## src/rtl/pe_bus_arb_if.sv

```systemverilog
// Requester/bus bundle for pe_bus_arb: per-PE request/address/completion plus the
// single shared bus transaction port.
interface pe_bus_arb_if #(
  parameter int N_PE      = 4,
  parameter int AD_LEN    = 32,
  parameter int BUS_WIDTH = 32
);
  logic [N_PE-1:0]        req_i;
  logic [N_PE*AD_LEN-1:0] ad_i;
  logic [N_PE-1:0]        valid_o;
  logic                   err_o;
  logic [BUS_WIDTH-1:0]   data_o;
  logic [N_PE-1:0]        stall_o;
  logic                   bus_req_o;
  logic [AD_LEN-1:0]      bus_ad_o;
  logic [BUS_WIDTH-1:0]   bus_data_i;
  logic                   bus_ack_i;

  // Arbiter side
  modport slave (
    input  req_i, ad_i, bus_data_i, bus_ack_i,
    output valid_o, err_o, data_o, stall_o, bus_req_o, bus_ad_o
  );

  // PE cluster / bus model side
  modport master (
    output req_i, ad_i, bus_data_i, bus_ack_i,
    input  valid_o, err_o, data_o, stall_o, bus_req_o, bus_ad_o
  );
endinterface

```

## src/rtl/pe_bus_arb.sv

```systemverilog
// Round-robin arbiter serialising N_PE requesters onto one bus port, returning read
// data to the owner with a one-cycle valid pulse; a watchdog aborts hung transfers.
module pe_bus_arb #(
  parameter int N_PE      = 4,
  parameter int AD_LEN    = 32,
  parameter int BUS_WIDTH = 32,
  parameter int TIMEOUT   = 64
) (
  input  logic          clk_i,
  input  logic          reset_i,
  pe_bus_arb_if.slave   bus
);

  localparam int OW    = $clog2(N_PE);
  localparam int CNT_W = (TIMEOUT > 0) ? $clog2(TIMEOUT + 1) : 1;
  localparam logic [CNT_W-1:0] CNT_LAST = CNT_W'((TIMEOUT > 0) ? TIMEOUT - 1 : 0);
  localparam logic [OW-1:0]    LAST_RST = OW'(N_PE - 1);

  typedef enum logic {
    IDLE,
    BUSY
  } state_t;

  state_t               state_q, state_d;
  logic [OW-1:0]        owner_q, owner_d;
  logic [OW-1:0]        last_q, last_d;
  logic [CNT_W-1:0]     cnt_q, cnt_d;
  logic [AD_LEN-1:0]    ad_q, ad_d;
  logic [BUS_WIDTH-1:0] data_q, data_d;
  logic [N_PE-1:0]      valid_q, valid_d;
  logic                 err_q, err_d;
  logic                 bus_req_q, bus_req_d;

  logic [OW-1:0]        pick;
  logic [AD_LEN-1:0]    ad_sel;

  // First requesting channel strictly after 'last', wrapping modulo N_PE.
  function automatic logic [OW-1:0] rr_pick(input logic [N_PE-1:0] req,
                                            input logic [OW-1:0]   last);
    logic [OW-1:0] sel;
    logic [OW-1:0] idx;
    logic          found;
    sel   = '0;
    found = 1'b0;
    for (int k = 1; k <= N_PE; k++) begin
      idx = OW'((int'(last) + k) % N_PE);
      if (!found && req[idx]) begin
        sel   = idx;
        found = 1'b1;
      end
    end
    return sel;
  endfunction

  always_comb begin
    pick   = rr_pick(bus.req_i, last_q);
    ad_sel = '0;
    for (int c = 0; c < N_PE; c++) begin
      if (pick == OW'(c)) ad_sel = bus.ad_i[c*AD_LEN +: AD_LEN];
    end
  end

  always_ff @(posedge clk_i or posedge reset_i) begin
    if (reset_i) begin
      state_q   <= IDLE;
      owner_q   <= '0;
      last_q    <= LAST_RST;
      cnt_q     <= '0;
      ad_q      <= '0;
      data_q    <= '0;
      valid_q   <= '0;
      err_q     <= 1'b0;
      bus_req_q <= 1'b0;
    end else begin
      state_q   <= state_d;
      owner_q   <= owner_d;
      last_q    <= last_d;
      cnt_q     <= cnt_d;
      ad_q      <= ad_d;
      data_q    <= data_d;
      valid_q   <= valid_d;
      err_q     <= err_d;
      bus_req_q <= bus_req_d;
    end
  end

  always_comb begin
    state_d   = state_q;
    owner_d   = owner_q;
    last_d    = last_q;
    cnt_d     = cnt_q;
    ad_d      = ad_q;
    data_d    = data_q;
    valid_d   = '0;
    err_d     = 1'b0;
    bus_req_d = bus_req_q;

    case (state_q)
      IDLE: begin
        // bus_ack_i is deliberately ignored here: no transaction is outstanding.
        if (|bus.req_i) begin
          owner_d   = pick;
          ad_d      = ad_sel;
          bus_req_d = 1'b1;
          cnt_d     = '0;
          state_d   = BUSY;
        end
      end
      BUSY: begin
        if (bus.bus_ack_i) begin
          data_d    = bus.bus_data_i;
          for (int c = 0; c < N_PE; c++) valid_d[c] = (owner_q == OW'(c));
          bus_req_d = 1'b0;
          last_d    = owner_q;
          state_d   = IDLE;
        end else if ((TIMEOUT != 0) && (cnt_q == CNT_LAST)) begin
          // Ack has priority above; reaching here means the bus never answered.
          data_d    = '1;
          for (int c = 0; c < N_PE; c++) valid_d[c] = (owner_q == OW'(c));
          err_d     = 1'b1;
          bus_req_d = 1'b0;
          last_d    = owner_q;
          state_d   = IDLE;
        end else begin
          cnt_d = cnt_q + 1'b1;
        end
      end
    endcase
  end

  assign bus.valid_o   = valid_q;
  assign bus.err_o     = err_q;
  assign bus.data_o    = data_q;
  assign bus.bus_req_o = bus_req_q;
  assign bus.bus_ad_o  = ad_q;
  assign bus.stall_o   = bus.req_i & ~valid_q;

endmodule

```

## src/flat_wrapper.sv

```systemverilog
// flat-port wrapper written by rule: the top's interface ports become plain ports
module pe_bus_arb_flat 
#(
  parameter int N_PE      = 4,
  parameter int AD_LEN    = 32,
  parameter int BUS_WIDTH = 32,
  parameter int TIMEOUT   = 64
)
  (clk_i, reset_i, bus_req_i, bus_ad_i, bus_bus_data_i, bus_bus_ack_i, bus_valid_o, bus_err_o, bus_data_o, bus_stall_o, bus_bus_req_o, bus_bus_ad_o);
  pe_bus_arb_if #(.N_PE(N_PE), .AD_LEN(AD_LEN), .BUS_WIDTH(BUS_WIDTH)) bus_i ();
  input  logic clk_i;
  input  logic reset_i;
  input wire logic [$bits(bus_i.req_i)-1:0] bus_req_i;
  input wire logic [$bits(bus_i.ad_i)-1:0] bus_ad_i;
  input wire logic [$bits(bus_i.bus_data_i)-1:0] bus_bus_data_i;
  input wire logic [$bits(bus_i.bus_ack_i)-1:0] bus_bus_ack_i;
  output wire logic [$bits(bus_i.valid_o)-1:0] bus_valid_o;
  output wire logic [$bits(bus_i.err_o)-1:0] bus_err_o;
  output wire logic [$bits(bus_i.data_o)-1:0] bus_data_o;
  output wire logic [$bits(bus_i.stall_o)-1:0] bus_stall_o;
  output wire logic [$bits(bus_i.bus_req_o)-1:0] bus_bus_req_o;
  output wire logic [$bits(bus_i.bus_ad_o)-1:0] bus_bus_ad_o;
  assign bus_i.req_i = bus_req_i;
  assign bus_i.ad_i = bus_ad_i;
  assign bus_i.bus_data_i = bus_bus_data_i;
  assign bus_i.bus_ack_i = bus_bus_ack_i;
  assign bus_valid_o = bus_i.valid_o;
  assign bus_err_o = bus_i.err_o;
  assign bus_data_o = bus_i.data_o;
  assign bus_stall_o = bus_i.stall_o;
  assign bus_bus_req_o = bus_i.bus_req_o;
  assign bus_bus_ad_o = bus_i.bus_ad_o;
  pe_bus_arb #(.N_PE(N_PE), .AD_LEN(AD_LEN), .BUS_WIDTH(BUS_WIDTH), .TIMEOUT(TIMEOUT)) u_core (.clk_i(clk_i), .reset_i(reset_i), .bus(bus_i));
endmodule
```

## config.mk

```make
export PLATFORM = ihp-sg13g2
export DESIGN_NAME = pe_bus_arb_flat
export DESIGN_NICKNAME = d
export VERILOG_FILES = /design/src/rtl/pe_bus_arb_if.sv /design/src/rtl/pe_bus_arb.sv /design/src/flat_wrapper.sv
export SDC_FILE = /design/constraint.sdc
export NUM_CORES = 1
export LEC_CHECK = 0
export BUFFER_PORTS_ARGS = -buffer_cell sg13g2_buf_2
export CORE_MARGIN = 22
export CORE_UTILIZATION = 52
export CTS_CLUSTER_SIZE = 7
export DETAILED_ROUTE_END_ITERATION = 7
export PLACE_DENSITY = 0.87
export SYNTH_ARGS = -nofsm -noshare
export SYNTH_HDL_FRONTEND = slang
export SYNTH_SLANG_ARGS = --single-unit
```

## constraint.sdc

```tcl
create_clock -name clk_i -period 3.8 [get_ports clk_i]
set_input_delay 0.76 -clock clk_i [delete_from_list [all_inputs] [get_ports clk_i]]
set_output_delay 0.76 -clock clk_i [all_outputs]
set_load 0.05 [all_outputs]
```

# After elaboration in Yosys (flattened, before gate mapping)
# Index checks and enable logic that the tools add are counted.
[totals] out_inout_bits=74 in_bits=167 ff_bits=82
[op_classes] order_cmp=4 n_bitwise=3 eq_ne=11 reduce_logical=14 n_addsub=5 mux=41
[ops] operator="32-bit 2-to-1 mux" n=6
[ops] operator="7-bit 2-to-1 mux" n=3
[ops] operator="1-bit 2-to-1 mux" n=16
[ops] operator="7-bit one-hot mux with 2 select lines" n=1
[ops] operator="2-bit by 3-bit less-than comparator with 1-bit output (second input constant)" n=4
[ops] operator="2-bit 2-to-1 mux" n=6
[ops] operator="4-bit 2-to-1 mux" n=3
[ops] operator="1-bit binary-select mux with 2-bit select" n=4
[ops] operator="2-bit equality test (second input constant)" n=4
[ops] operator="7-bit by 1-bit adder with 7-bit output (second input constant)" n=1
[ops] operator="7-bit by 6-bit equality test with 1-bit output (second input constant)" n=1
[ops] operator="2-bit AND reduction" n=3
[ops] operator="2-bit by 1-bit adder with 2-bit output (second input constant)" n=2
[ops] operator="2-bit adder (second input constant)" n=2
[ops] operator="4-bit bitwise AND" n=1
[ops] operator="2-bit by 1-bit equality test with 1-bit output (second input constant)" n=2
[ops] operator="2-bit logical NOT" n=2
[ops] operator="2-bit != test (second input constant)" n=2
[ops] operator="4-bit NOT" n=1
[ops] operator="1-bit one-hot mux with 2 select lines" n=2
[ops] operator="4-bit OR reduction" n=1
[ops] operator="1-bit logical AND" n=3
[ops] operator="1-bit logical NOT" n=3
[ops] operator="3-bit != test (second input constant)" n=1
[ops] operator="other kinds (4)" n=4

# Logic depth before layout (Yosys ltp)
# Gate-level depths: netlist of the first run.
[depth] word_depth=18 mapped_depth=9 depth_no_buf=5

# Worst setup path before layout of the first run
# No wires, ideal clock.
[synth_path] kind="input -> output" start="in bus_req_i[1]" end="out bus_stall_o[1]" required_ps=3040 path_stages=3 arrival_ps=1243 path_slack_ps=1797 path_buffers=1 cell_sequence="buf_4 > inv_1 > nor2_1"
[synth_via] elab_chain_cells=1
[synth_lines] element="start, declared" line_no="flat_wrapper.sv:13" text="input wire logic [$bits(bus_i.req_i)-1:0] bus_req_i;"
[synth_lines] element="4-bit bitwise AND" line_no="pe_bus_arb.sv:136" text="assign bus.stall_o = bus.req_i & ~valid_q;"
[synth_lines] element="end, declared" line_no="flat_wrapper.sv:20" text="output wire logic [$bits(bus_i.stall_o)-1:0] bus_stall_o;"
# No other way between the ends.

# Worst setup path after layout of the first run
# Ends and elaborated chain as after synthesis.

==> results of run 1 <==
-- cell usage after synthesis --
cell type	number	share of area
a21oi_2	1	0.0017
nor4_1	3	0.0039
nor2b_1	2	0.0022
a21oi_1	67	0.073
xnor2_1	2	0.0035
or2_1	2	0.0022
buf_16	1	0.0054
inv_1	111	0.073
nor2b_2	1	0.0015
nand4_1	1	0.0013
a221oi_1	34	0.059
o21ai_1	49	0.053
buf_2	24	0.026
nand3_1	2	0.0022
buf_1	12	0.010
nand2b_1	3	0.0033
a21o_1	5	0.0076
nor2_1	43	0.037
dfrbpq_1	82	0.48
mux2_1	1	0.0022
and2_1	2	0.0022
buf_8	3	0.0085
nor4_2	1	0.0026
nor3_2	4	0.0078
a22oi_1	36	0.047
and3_1	32	0.049
nand2_1	9	0.0078
nor3_1	7	0.0076
buf_4	9	0.016
-- worst reg2reg max path: stages, from the launching register on --
cell and delay (ns):
dfrbpq_1 0.26, buf_1 0.18, nor2b_1 0.07, a21oi_1 0.24
buf_4 0.20, buf_1 0.13, buf_1 0.17, buf_1 0.18
and3_1 0.16, o21ai_1 0.07, a22oi_1 0.08
-- power by group through the flow --
| stage | Sequential (mW) | Combinational, mW | Clock, mW |
|---|---|---|---|
| 2_1_floorplan | 2.35 | 0.724 | 0 |
| 3_3_place_gp | 1.82 | 1.71 | 0 |
| 3_5_place_dp | 1.83 | 1.78 | 0 |
| 4_1_cts | 1.82 | 1.78 | 0.570 |
| 5_1_grt | 1.85 | 1.91 | 0.602 |
| 6_report | 1.82 | 1.79 | 0.563 |
-- per-layer routing --
layer / vias to the layer above / track usage / part of all wire
Metal3: 267 / 0.145 / 0.36
Metal1: 2508 / - / -
Metal2: 2392 / 0.313 / 0.57
Metal5: - / 0 / 0.0019
Metal4: 8 / 0.00770 / 0.065
-- flip-flops by register name, summed over array words and instances, names as in the netlist --
name / cells
u_core.state_q: 1
u_core.cnt_q: 7
u_core.bus.data_o: 32
u_core.last_q: 2
u_core.bus.valid_o: 4
u_core.bus.err_o: 1
u_core.bus.bus_req_o: 1
u_core.bus.bus_ad_o: 32
u_core.owner_q: 2
-- logic make-up (layout without fill, tap and decap cells) --
family | count (synthesis) | in the layout | synth area share
flops | 82 | 82 | 0.483
mux | 1 | 1 | 0.00218
compound gates | 192 | 192 | 0.242
buf+inv | 160 | 449 | 0.139
xor+xnor | 2 | 2 | 0.00349
simple gates | 112 | 112 | 0.131
-- per-stage QoR --
| stage | setup WS [ns] | area (µm²) |
|---|---|---|
| floorplan | 1.41 | 8330 |
| global placement | 1.56 | 10400 |
| detailed placement | 1.46 | 10400 |
| CTS | 1.67 | 10900 |
| global route | 1.60 | 10900 |
| finish | 1.68 | 10900 |
-- area by class of cell --
class / count / area (µm²)
Clock buffer: 17 / 392
Clock inverter: 14 / 76.2
Fill cell: 759 / 4830
Inverter: 111 / 604
Multi-Input combinational cell: 307 / 3150
Sequential cell: 82 / 4020
Timing Repair Buffer: 307 / 2670
-- worst paths after layout --
kind,startpoint,to,slack (ns),cells after the start
setup reg to reg,u_core.last_q[1],u_core.bus.bus_ad_o[28],1.93,10
setup / recovery,bus_req_i[1],bus_stall_o[1],1.68,5
hold / removal,u_core.bus.data_o[15],u_core.bus.data_o[15],0.29,2
hold reg to reg,u_core.bus.data_o[15],u_core.bus.data_o[15],0.29,2
max in group asynchronous,reset_i,u_core.bus.data_o[6],2.31,5
min in group asynchronous,reset_i,u_core.bus.data_o[29],0.74,2
==> flow_summary.yaml, run 1 <==
detailed_routing:
  vias: 5175
  drt_iter0_markers: 332
  drc_errors: 0
  wl_metal2_um: 14000
  drt-total-wl_um: 24600
  routed-wl-metal3_um: 8930
  wl_metal4_um: 1610
  drt_pass1_iterations: 5
  wire_per_inst_um: 29.3
  antenna_left: 0
  via_per_inst: 6.18
critical_path:
  required_ns: 3.04
  critical-path-top-delay-family: "buffers and inverters"
  cp_num_buf_inv: 4
  crit_type: "primary input to output port"
  cp_max_fo: 6
  path_common_cell: "buf_2"
  critPathLaunchType: "primary input"
  crit_slowest_cell: "buf_2"
  cp.arrival_ns: 1.36
  max_stage_delay_ns: 0.17
  path_cells: "buf_2, buf_1, inv_1, nor2_1, buf_2"
  endpoint_kind: "output port"
pwr:
  max-vdd-ir-drop_mv: 5.29
  power.switching_mw: 1.63
  p_sw_frac: 0.391
  seq_power_share: 0.437
  power.density_nw_per_um2: 382
  p_leak_nw: 377
  power_mw: 4.17
  clkPwrFrac: 0.135
  internal-power_mw: 2.54
  combPwrFrac: 0.428
global_routing:
  grt_start_max_net_pins: 17
  grt_antenna_before_repair: 0
  grt_pass1_vias: 4989
  grt_overflow: 0
  grt_usage: 0.111
  grt_pass1_wl_um: 36100
final_layout:
  num_antenna_cells: 0
  mostFrequentLayoutCell: "buf_2"
  drive_above_1_share: 0.316
  syn2layout_area_growth_pct: 31.1
  final_cell_mix: "buf_2, inv_1, dfrbpq_1, a21oi_1, buf_1"
  num-nets-final: 993
  final_util: 0.693
  stdcell_count: 838
sta:
  clock_skew_ns: 0.00466
  maxSlewHeadroom: 0.741
  finalCritPeriodShare: 0.557
  rsz0062_at_grt: "no"
  period_minus_slack_ns: 2.12
  slew_violations: 0
  fmax_mhz: 472
  drv_fanout: 1
  finalSetupTns_ns: 0
  timing.hold.ws_ns: 0.287
  hold_viol_final: 0
  setup_viol: 0
  max_slew.worst_pin.slew_ns: 0.648
run:
  max-cap-violations: 0
min_path:
  hp-class: "register to register"
synthesis:
  synth_seq_cells: 82
  syn-instance-count: 549
  synth_fp_nets: 716
  synth-seq-area-share: 0.483
  synth_cell_types: 29
  yosysWarnings: 1
  syn_area_um2: 8330
  synth.avg_cell_area_um2: 15.2
clock_tree:
  cts_tree: "built"
  clock_latency_ns: 0.33
  cts-resized-gates: 0
  htree_levels: 4
  root_buffer: "buf_4"
  post-cts-setup-buffers: 0
  postCtsHoldBufs: 0
  path_clk_slew_ns: 0.03
  cts_sinks: 82
  cts_made_buffers: 17
  clockBufferDepth: 2
die:
  die_area_um2: 29100
  initial_core_util: 0.529
  die_y_um: 171
  coreArea_um2: 15700
  die-width_um: 171
  boundaryPins: 241
  taps: 0
  num_rows: 33
status:
  violations: "fanout limit"
  status: "complete, but fails checks"
placement:
  place_inst: 807
  io_buffers: 240
  hpwl_um: 20800
  globalplace.congestion: 0.594
(Power assumes the default switching activity.)
==> run 2, diff against run 1 <==
ABC_AREA = 1   (was default)
CORE_UTILIZATION = 50   (was 52)
PLACE_DENSITY = 0.83   (was 0.87)
clock period = 2.15 ns   (was 3.8 ns; I/O delays follow)
==> run 2 against run 1 <==
  * The flow still finishes with violations (fanout limit)
  * Sequential cell count did not move
  * Sequential power rose by 78%
  * Highest routed layer unchanged
  * Sequential share of layout area fell by 2.2 points
==> flow_summary.yaml, run 2 <==
detailed_routing:
  wire_per_inst_um: 25.0
  drt_iter0_markers: 292
  antenna_left: 0
  via_per_inst: 5.30
  drt_pass1_iterations: 4
  drt-total-wl_um: 23100
  vias: 4900
  drc_errors: 0
status:
  status: "complete, but fails checks"
  violations: "fanout limit"
synthesis:
  synthFlopType: "dfrbpq_1"
  synth_seq_cells: 82
  synth_fp_nets: 787
  synth.top_cells.by_area: "dfrbpq_1, nand3_1, inv_1, nor2b_1, nor2b_2"
  synth_area_leader_cell: "dfrbpq_1"
  synth.most_common_cell: "nand3_1"
  syn_area_um2: 8880
  yosysTopAreaCellShare: 0.453
  yosysWarnings: 1
  synth.avg_cell_area_um2: 14.3
  synth_cell_types: 26
  synthTopCellsByCount: "nand3_1, inv_1, dfrbpq_1"
  syn-instance-count: 620
  synth-seq-area-share: 0.453
sta:
  fmax_mhz: 523
  slew_violations: 0
  clock_skew_ns: 0.00598
  rsz0062_at_grt: "no"
  max_slew.worst_pin.slew_ns: 0.271
  finalCritPeriodShare: 0.889
  hold_viol_final: 0
  drv_fanout: 1
  timing.hold.ws_ns: 0.239
  maxSlewHeadroom: 0.892
  period_minus_slack_ns: 1.91
  post-route-worst-setup-slack_ns: 0.239
  finalSetupTns_ns: 0
  setup_viol: 0
die:
  die_y_um: 177
  die-width_um: 177
  boundaryPins: 241
  taps: 0
  num_rows: 35
  die_area_um2: 31400
  initial_core_util: 0.505
  coreArea_um2: 17600
critical_path:
  regToRegStartpoint: "u_core.last_q[0]"
  max_stage_delay_ns: 0.27
  crit_type: "register to register"
  cp-startpoint: "u_core.last_q[0]"
  crit_slowest_cell: "dfrbpq_1"
  required_ns: 2.36
  path_cells: "buf_1, nand2_1, inv_1, nor2_1, nor2_1, a21oi_1, inv_1, nand2_1, nor2_2, buf_1, buf_1, nand3_1, nand3_1, nor2b_1, nor2b_2"
  path_common_cell: "buf_1"
  critPathLaunchType: "register"
  endpoint_kind: "register"
  cp.arrival_ns: 2.12
  cp_max_fo: 8
placement:
  globalplace.congestion: 0.601
  io_buffers: 240
  place_area_um2: 11100
  hpwl_um: 19600
  place_inst: 894
  pre_cts_slack_ns: 0.171
clock_tree:
  htree_levels: 4
  path_clk_slew_ns: 0.04
  post-cts-setup-buffers: 0
  cts_sinks: 82
  postCtsHoldBufs: 0
  cts_made_buffers: 17
  clockBufferDepth: 2
  cts-resized-gates: 0
  cts_tree: "built"
  root_buffer: "buf_4"
  clock_latency_ns: 0.33
final_layout:
  stdcell_count: 925
  num-nets-final: 1080
  mostFrequentLayoutCell: "buf_2"
  final_cell_mix: "buf_2, nand3_1, inv_1, dfrbpq_1, buf_1"
  syn2layout_area_growth_pct: 30.6
  fin_area_um2: 11600
  num_antenna_cells: 0
  drive_above_1_share: 0.369
  final_util: 0.659
  fill_cells: 933
run:
  max-cap-violations: 0
pwr:
  max-vdd-ir-drop_mv: 11.0
  power.density_nw_per_um2: 806
  p_leak_nw: 447
  power_mw: 9.35
global_routing:
  grt_overflow: 0
  grt_antenna_before_repair: 0
  grt_pass1_wl_um: 34100
  grt_pass1_vias: 4987
  grt_usage: 0.0966
  grt_start_max_net_pins: 17
min_path:
  hold_start: "bus_bus_ack_i"
  hp-class: "primary input to register"
==> run 2: metal layers <==
metal | share of wire | up-vias | wire (µm) | track usage
Metal3 | 0.43 | 105 | 9850 | 0.146
Metal4 | 0.026 | 6 | 607 | 0.00218
Metal1 | - | 2647 | - | -
Metal5 | 0.00022 | - | 5 | 0
Metal2 | 0.55 | 2142 | 12700 | 0.250
==> run 2: cell type report <==
cell class / count / area (µm²) / share of cell area
clock buffers: 17 / 392 / 0.0338
clock inverters: 14 / 76.2 / 0.00657
inverters: 89 / 490 / 0.0423
multi-input cells: 412 / 3900 / 0.337
flip-flops and latches: 82 / 4020 / 0.347
repair buffers: 311 / 2710 / 0.234
==> run 2: logic make-up after synthesis <==
logic type             share of synthesized area
flip-flops                                 0.453
buffers and inverters                      0.108
XOR/XNOR                                 0.00327
AND/OR/NAND/NOR                            0.356
AO/OA/AOI/OAI                             0.0810
==> run 2: report_power, final <==
group / internal (mW) / switching (mW) / total [mW]
registers: 3.00 / 0.234 / 3.24
logic: 1.84 / 3.27 / 5.11
clock network: 0.580 / 0.424 / 1.00
total: 5.42 / 3.93 / 9.35
==> run 2: final timing paths <==
path                                                end  slack [ns]  cells after the start
worst max-delay path            u_core.bus.bus_ad_o[17]        0.24                     15
worst min-delay path                   u_core.bus.err_o        0.24                      2
worst max register to register  u_core.bus.bus_ad_o[17]        0.24                     15
worst min register to register          u_core.cnt_q[6]        0.28                      2
max in group asynchronous         u_core.bus.data_o[16]        1.05                      5
min in group asynchronous          u_core.bus.data_o[2]        0.63                      3
==> run 2: critical path, delay by kind of cell, from the launching register on <==
family	cells	cell delay, ns
flip-flops	1	0.27
AND/OR/NAND/NOR	9	0.72
buffers and inverters	5	0.71
AO/OA/AOI/OAI	1	0.08
==> run 3, diff against run 2 <==
ABC_AREA = 0   (was 1)
CORE_MARGIN = default   (was 22)
CORE_UTILIZATION = 49   (was 50)
==> run 3 against run 2 <==
  * The run still ends with fanout limit unresolved
  * Non-clock buffer count increased by 5
  * Critical path depth down 9
  * Clock-buffer cell count unchanged
  * First-iteration DRC count shrank 6.8%
  * Maximum frequency is 17% higher
  * Cell area decreased by 5.1%
  * Largest cell class unchanged
  * Register-to-register slack improved by 0.28 ns
  * Via count up 3.2%
  * Sequential cell count unchanged
  * Worst setup slack improved by 0.28 ns
  * Sequential share of layout area rose by 1.9 points
==> flow_summary.yaml, run 3 (same netlist as run 1, synthesis figures left out) <==
die:
  taps: 0
  initial_core_util: 0.498
  coreArea_um2: 16700
  die_area_um2: 27300
  num_rows: 34
  die_y_um: 165
  die-width_um: 165
  boundaryPins: 241
final_layout:
  num_antenna_cells: 0
  num-nets-final: 1002
  final_cell_mix: "buf_2, inv_1, dfrbpq_1, buf_1, a21oi_1"
  drive_above_1_share: 0.318
  final_util: 0.658
  mostFrequentLayoutCell: "buf_2"
  syn2layout_area_growth_pct: 32.1
status:
  status: "complete, but fails checks"
  violations: "fanout limit"
detailed_routing:
  wl_metal2_um: 13200
  antenna_left: 0
  routed-wl-metal3_um: 8870
  wl_metal4_um: 1430
  wire_per_inst_um: 27.8
  drt-total-wl_um: 23500
  via_per_inst: 5.97
  highest_layer: "Metal4"
  vias: 5056
  drt_iter0_markers: 272
  drt_pass1_iterations: 4
  drc_errors: 0
critical_path:
  cp_num_buf_inv: 2
  r2r_setup_slack_ns: 0.52
  path_common_cell: "o21ai_1"
  crit_slowest_cell: "nor4_2"
  critPathLaunchType: "register"
  crit_type: "register to register"
  cp.arrival_ns: 1.82
  max_stage_delay_ns: 0.29
  r2r_cells: 6
  r2r_end: "u_core.last_q[1]"
  cp_max_fo: 8
  required_ns: 2.34
  endpoint_kind: "register"
  critical-path-top-delay-family: "simple AND/OR/NAND/NOR gates"
  path_cells: "nand4_1, nor4_2, o21ai_1, buf_2, buf_1, o21ai_1"
  regToRegStartpoint: "u_core.cnt_q[1]"
clock_tree:
  postCtsHoldBufs: 0
  post-cts-setup-buffers: 0
  root_buffer: "buf_4"
  clock_latency_ns: 0.33
  clockBufferDepth: 2
  cts-resized-gates: 0
  cts_tree: "built"
  cts_sinks: 82
  htree_levels: 4
  path_clk_slew_ns: 0.04
  cts_made_buffers: 17
pwr:
  internal-power_mw: 4.52
  combPwrFrac: 0.429
  power.density_nw_per_um2: 671
  max-vdd-ir-drop_mv: 6.55
  power.switching_mw: 2.86
  seq_power_share: 0.436
  clkPwrFrac: 0.135
  p_sw_frac: 0.388
  p_leak_nw: 426
sta:
  finalSetupTns_ns: 0
  max_slew.worst_pin.slew_ns: 0.641
  timing.hold.ws_ns: 0.275
  slew_violations: 0
  setup_viol: 0
  finalCritPeriodShare: 0.757
  rsz0062_at_grt: "no"
  drv_fanout: 1
  period_minus_slack_ns: 1.63
  hold_viol_final: 0
  maxSlewHeadroom: 0.744
  fmax_mhz: 615
  clock_skew_ns: 0.00508
global_routing:
  grt_usage: 0.112
  grt_pass1_vias: 4967
  grt_pass1_wl_um: 34700
  grt_antenna_before_repair: 0
  grt_start_max_net_pins: 17
  grt_overflow: 0
min_path:
  whs_path_depth: 3
  hp-class: "primary input to register"
  hold_start: "bus_bus_data_i[26]"
  hold_path_end: "u_core.bus.data_o[26]"
run:
  max-cap-violations: 0
placement:
  globalplace.congestion: 0.605
  hpwl_um: 19500
  io_buffers: 240
## run 3: power by group through the flow
stage	Combinational (mW)	Sequential, mW	Clock [mW]
6_report	3.17	3.22	0.996
5_1_grt	3.40	3.28	1.07
4_1_cts	3.16	3.22	1.01
3_5_place_dp	3.15	3.23	0
3_3_place_gp	3.06	3.21	0
2_1_floorplan	1.28	4.15	0
## run 3: routing by layer
metal,global-route usage,up-vias
Metal3,0.149,212
Metal4,0.00910,0
Metal2,0.310,2318
Metal5,0,-
Metal1,-,2526
## run 3: final cells by class
class / count / area [µm²]
inverters: 111 / 604
flip-flops and latches: 82 / 4020
clock buffers: 17 / 392
multi-input cells: 307 / 3150
clock inverters: 14 / 76.2
fillers: 870 / 5720
repair buffers: 316 / 2750
## run 3: metrics by stage
stage	setup WS [ns]	power [mW]	area (µm²)	cells
2_1_floorplan	0.0908	5.43	8330	549
3_5_place_dp	0.300	6.39	10500	816
4_1_cts	0.542	7.40	11000	847
5_1_grt	0.438	7.75	11000	847
3_3_place_gp	0.399	6.28	10500	816
6_report	0.523	7.38	11000	847
## run 3: how the worst max path moves through the flow
stage,end,depth (start not counted),start,slack (ns)
6_report,u_core.last_q[1],6,u_core.cnt_q[1],0.52
5_1_grt,u_core.bus.bus_ad_o[10],8,u_core.last_q[0],0.44
4_1_cts,u_core.last_q[1],6,u_core.cnt_q[1],0.54
3_5_place_dp,u_core.bus.bus_ad_o[2],8,bus_req_i[1],0.30
3_3_place_gp,u_core.bus.bus_ad_o[30],7,bus_req_i[1],0.40
2_1_floorplan,u_core.bus.bus_ad_o[0],1,reset_i,0.09
## run 3: worst reg2reg max path, delay by kind of cell (launching register included)
kind,cells,stage delay (ns)
and+or+nand+nor,2,0.54
DFF,1,0.22
buffers and inverters,2,0.34
AOI/OAI and AO/OA,2,0.39
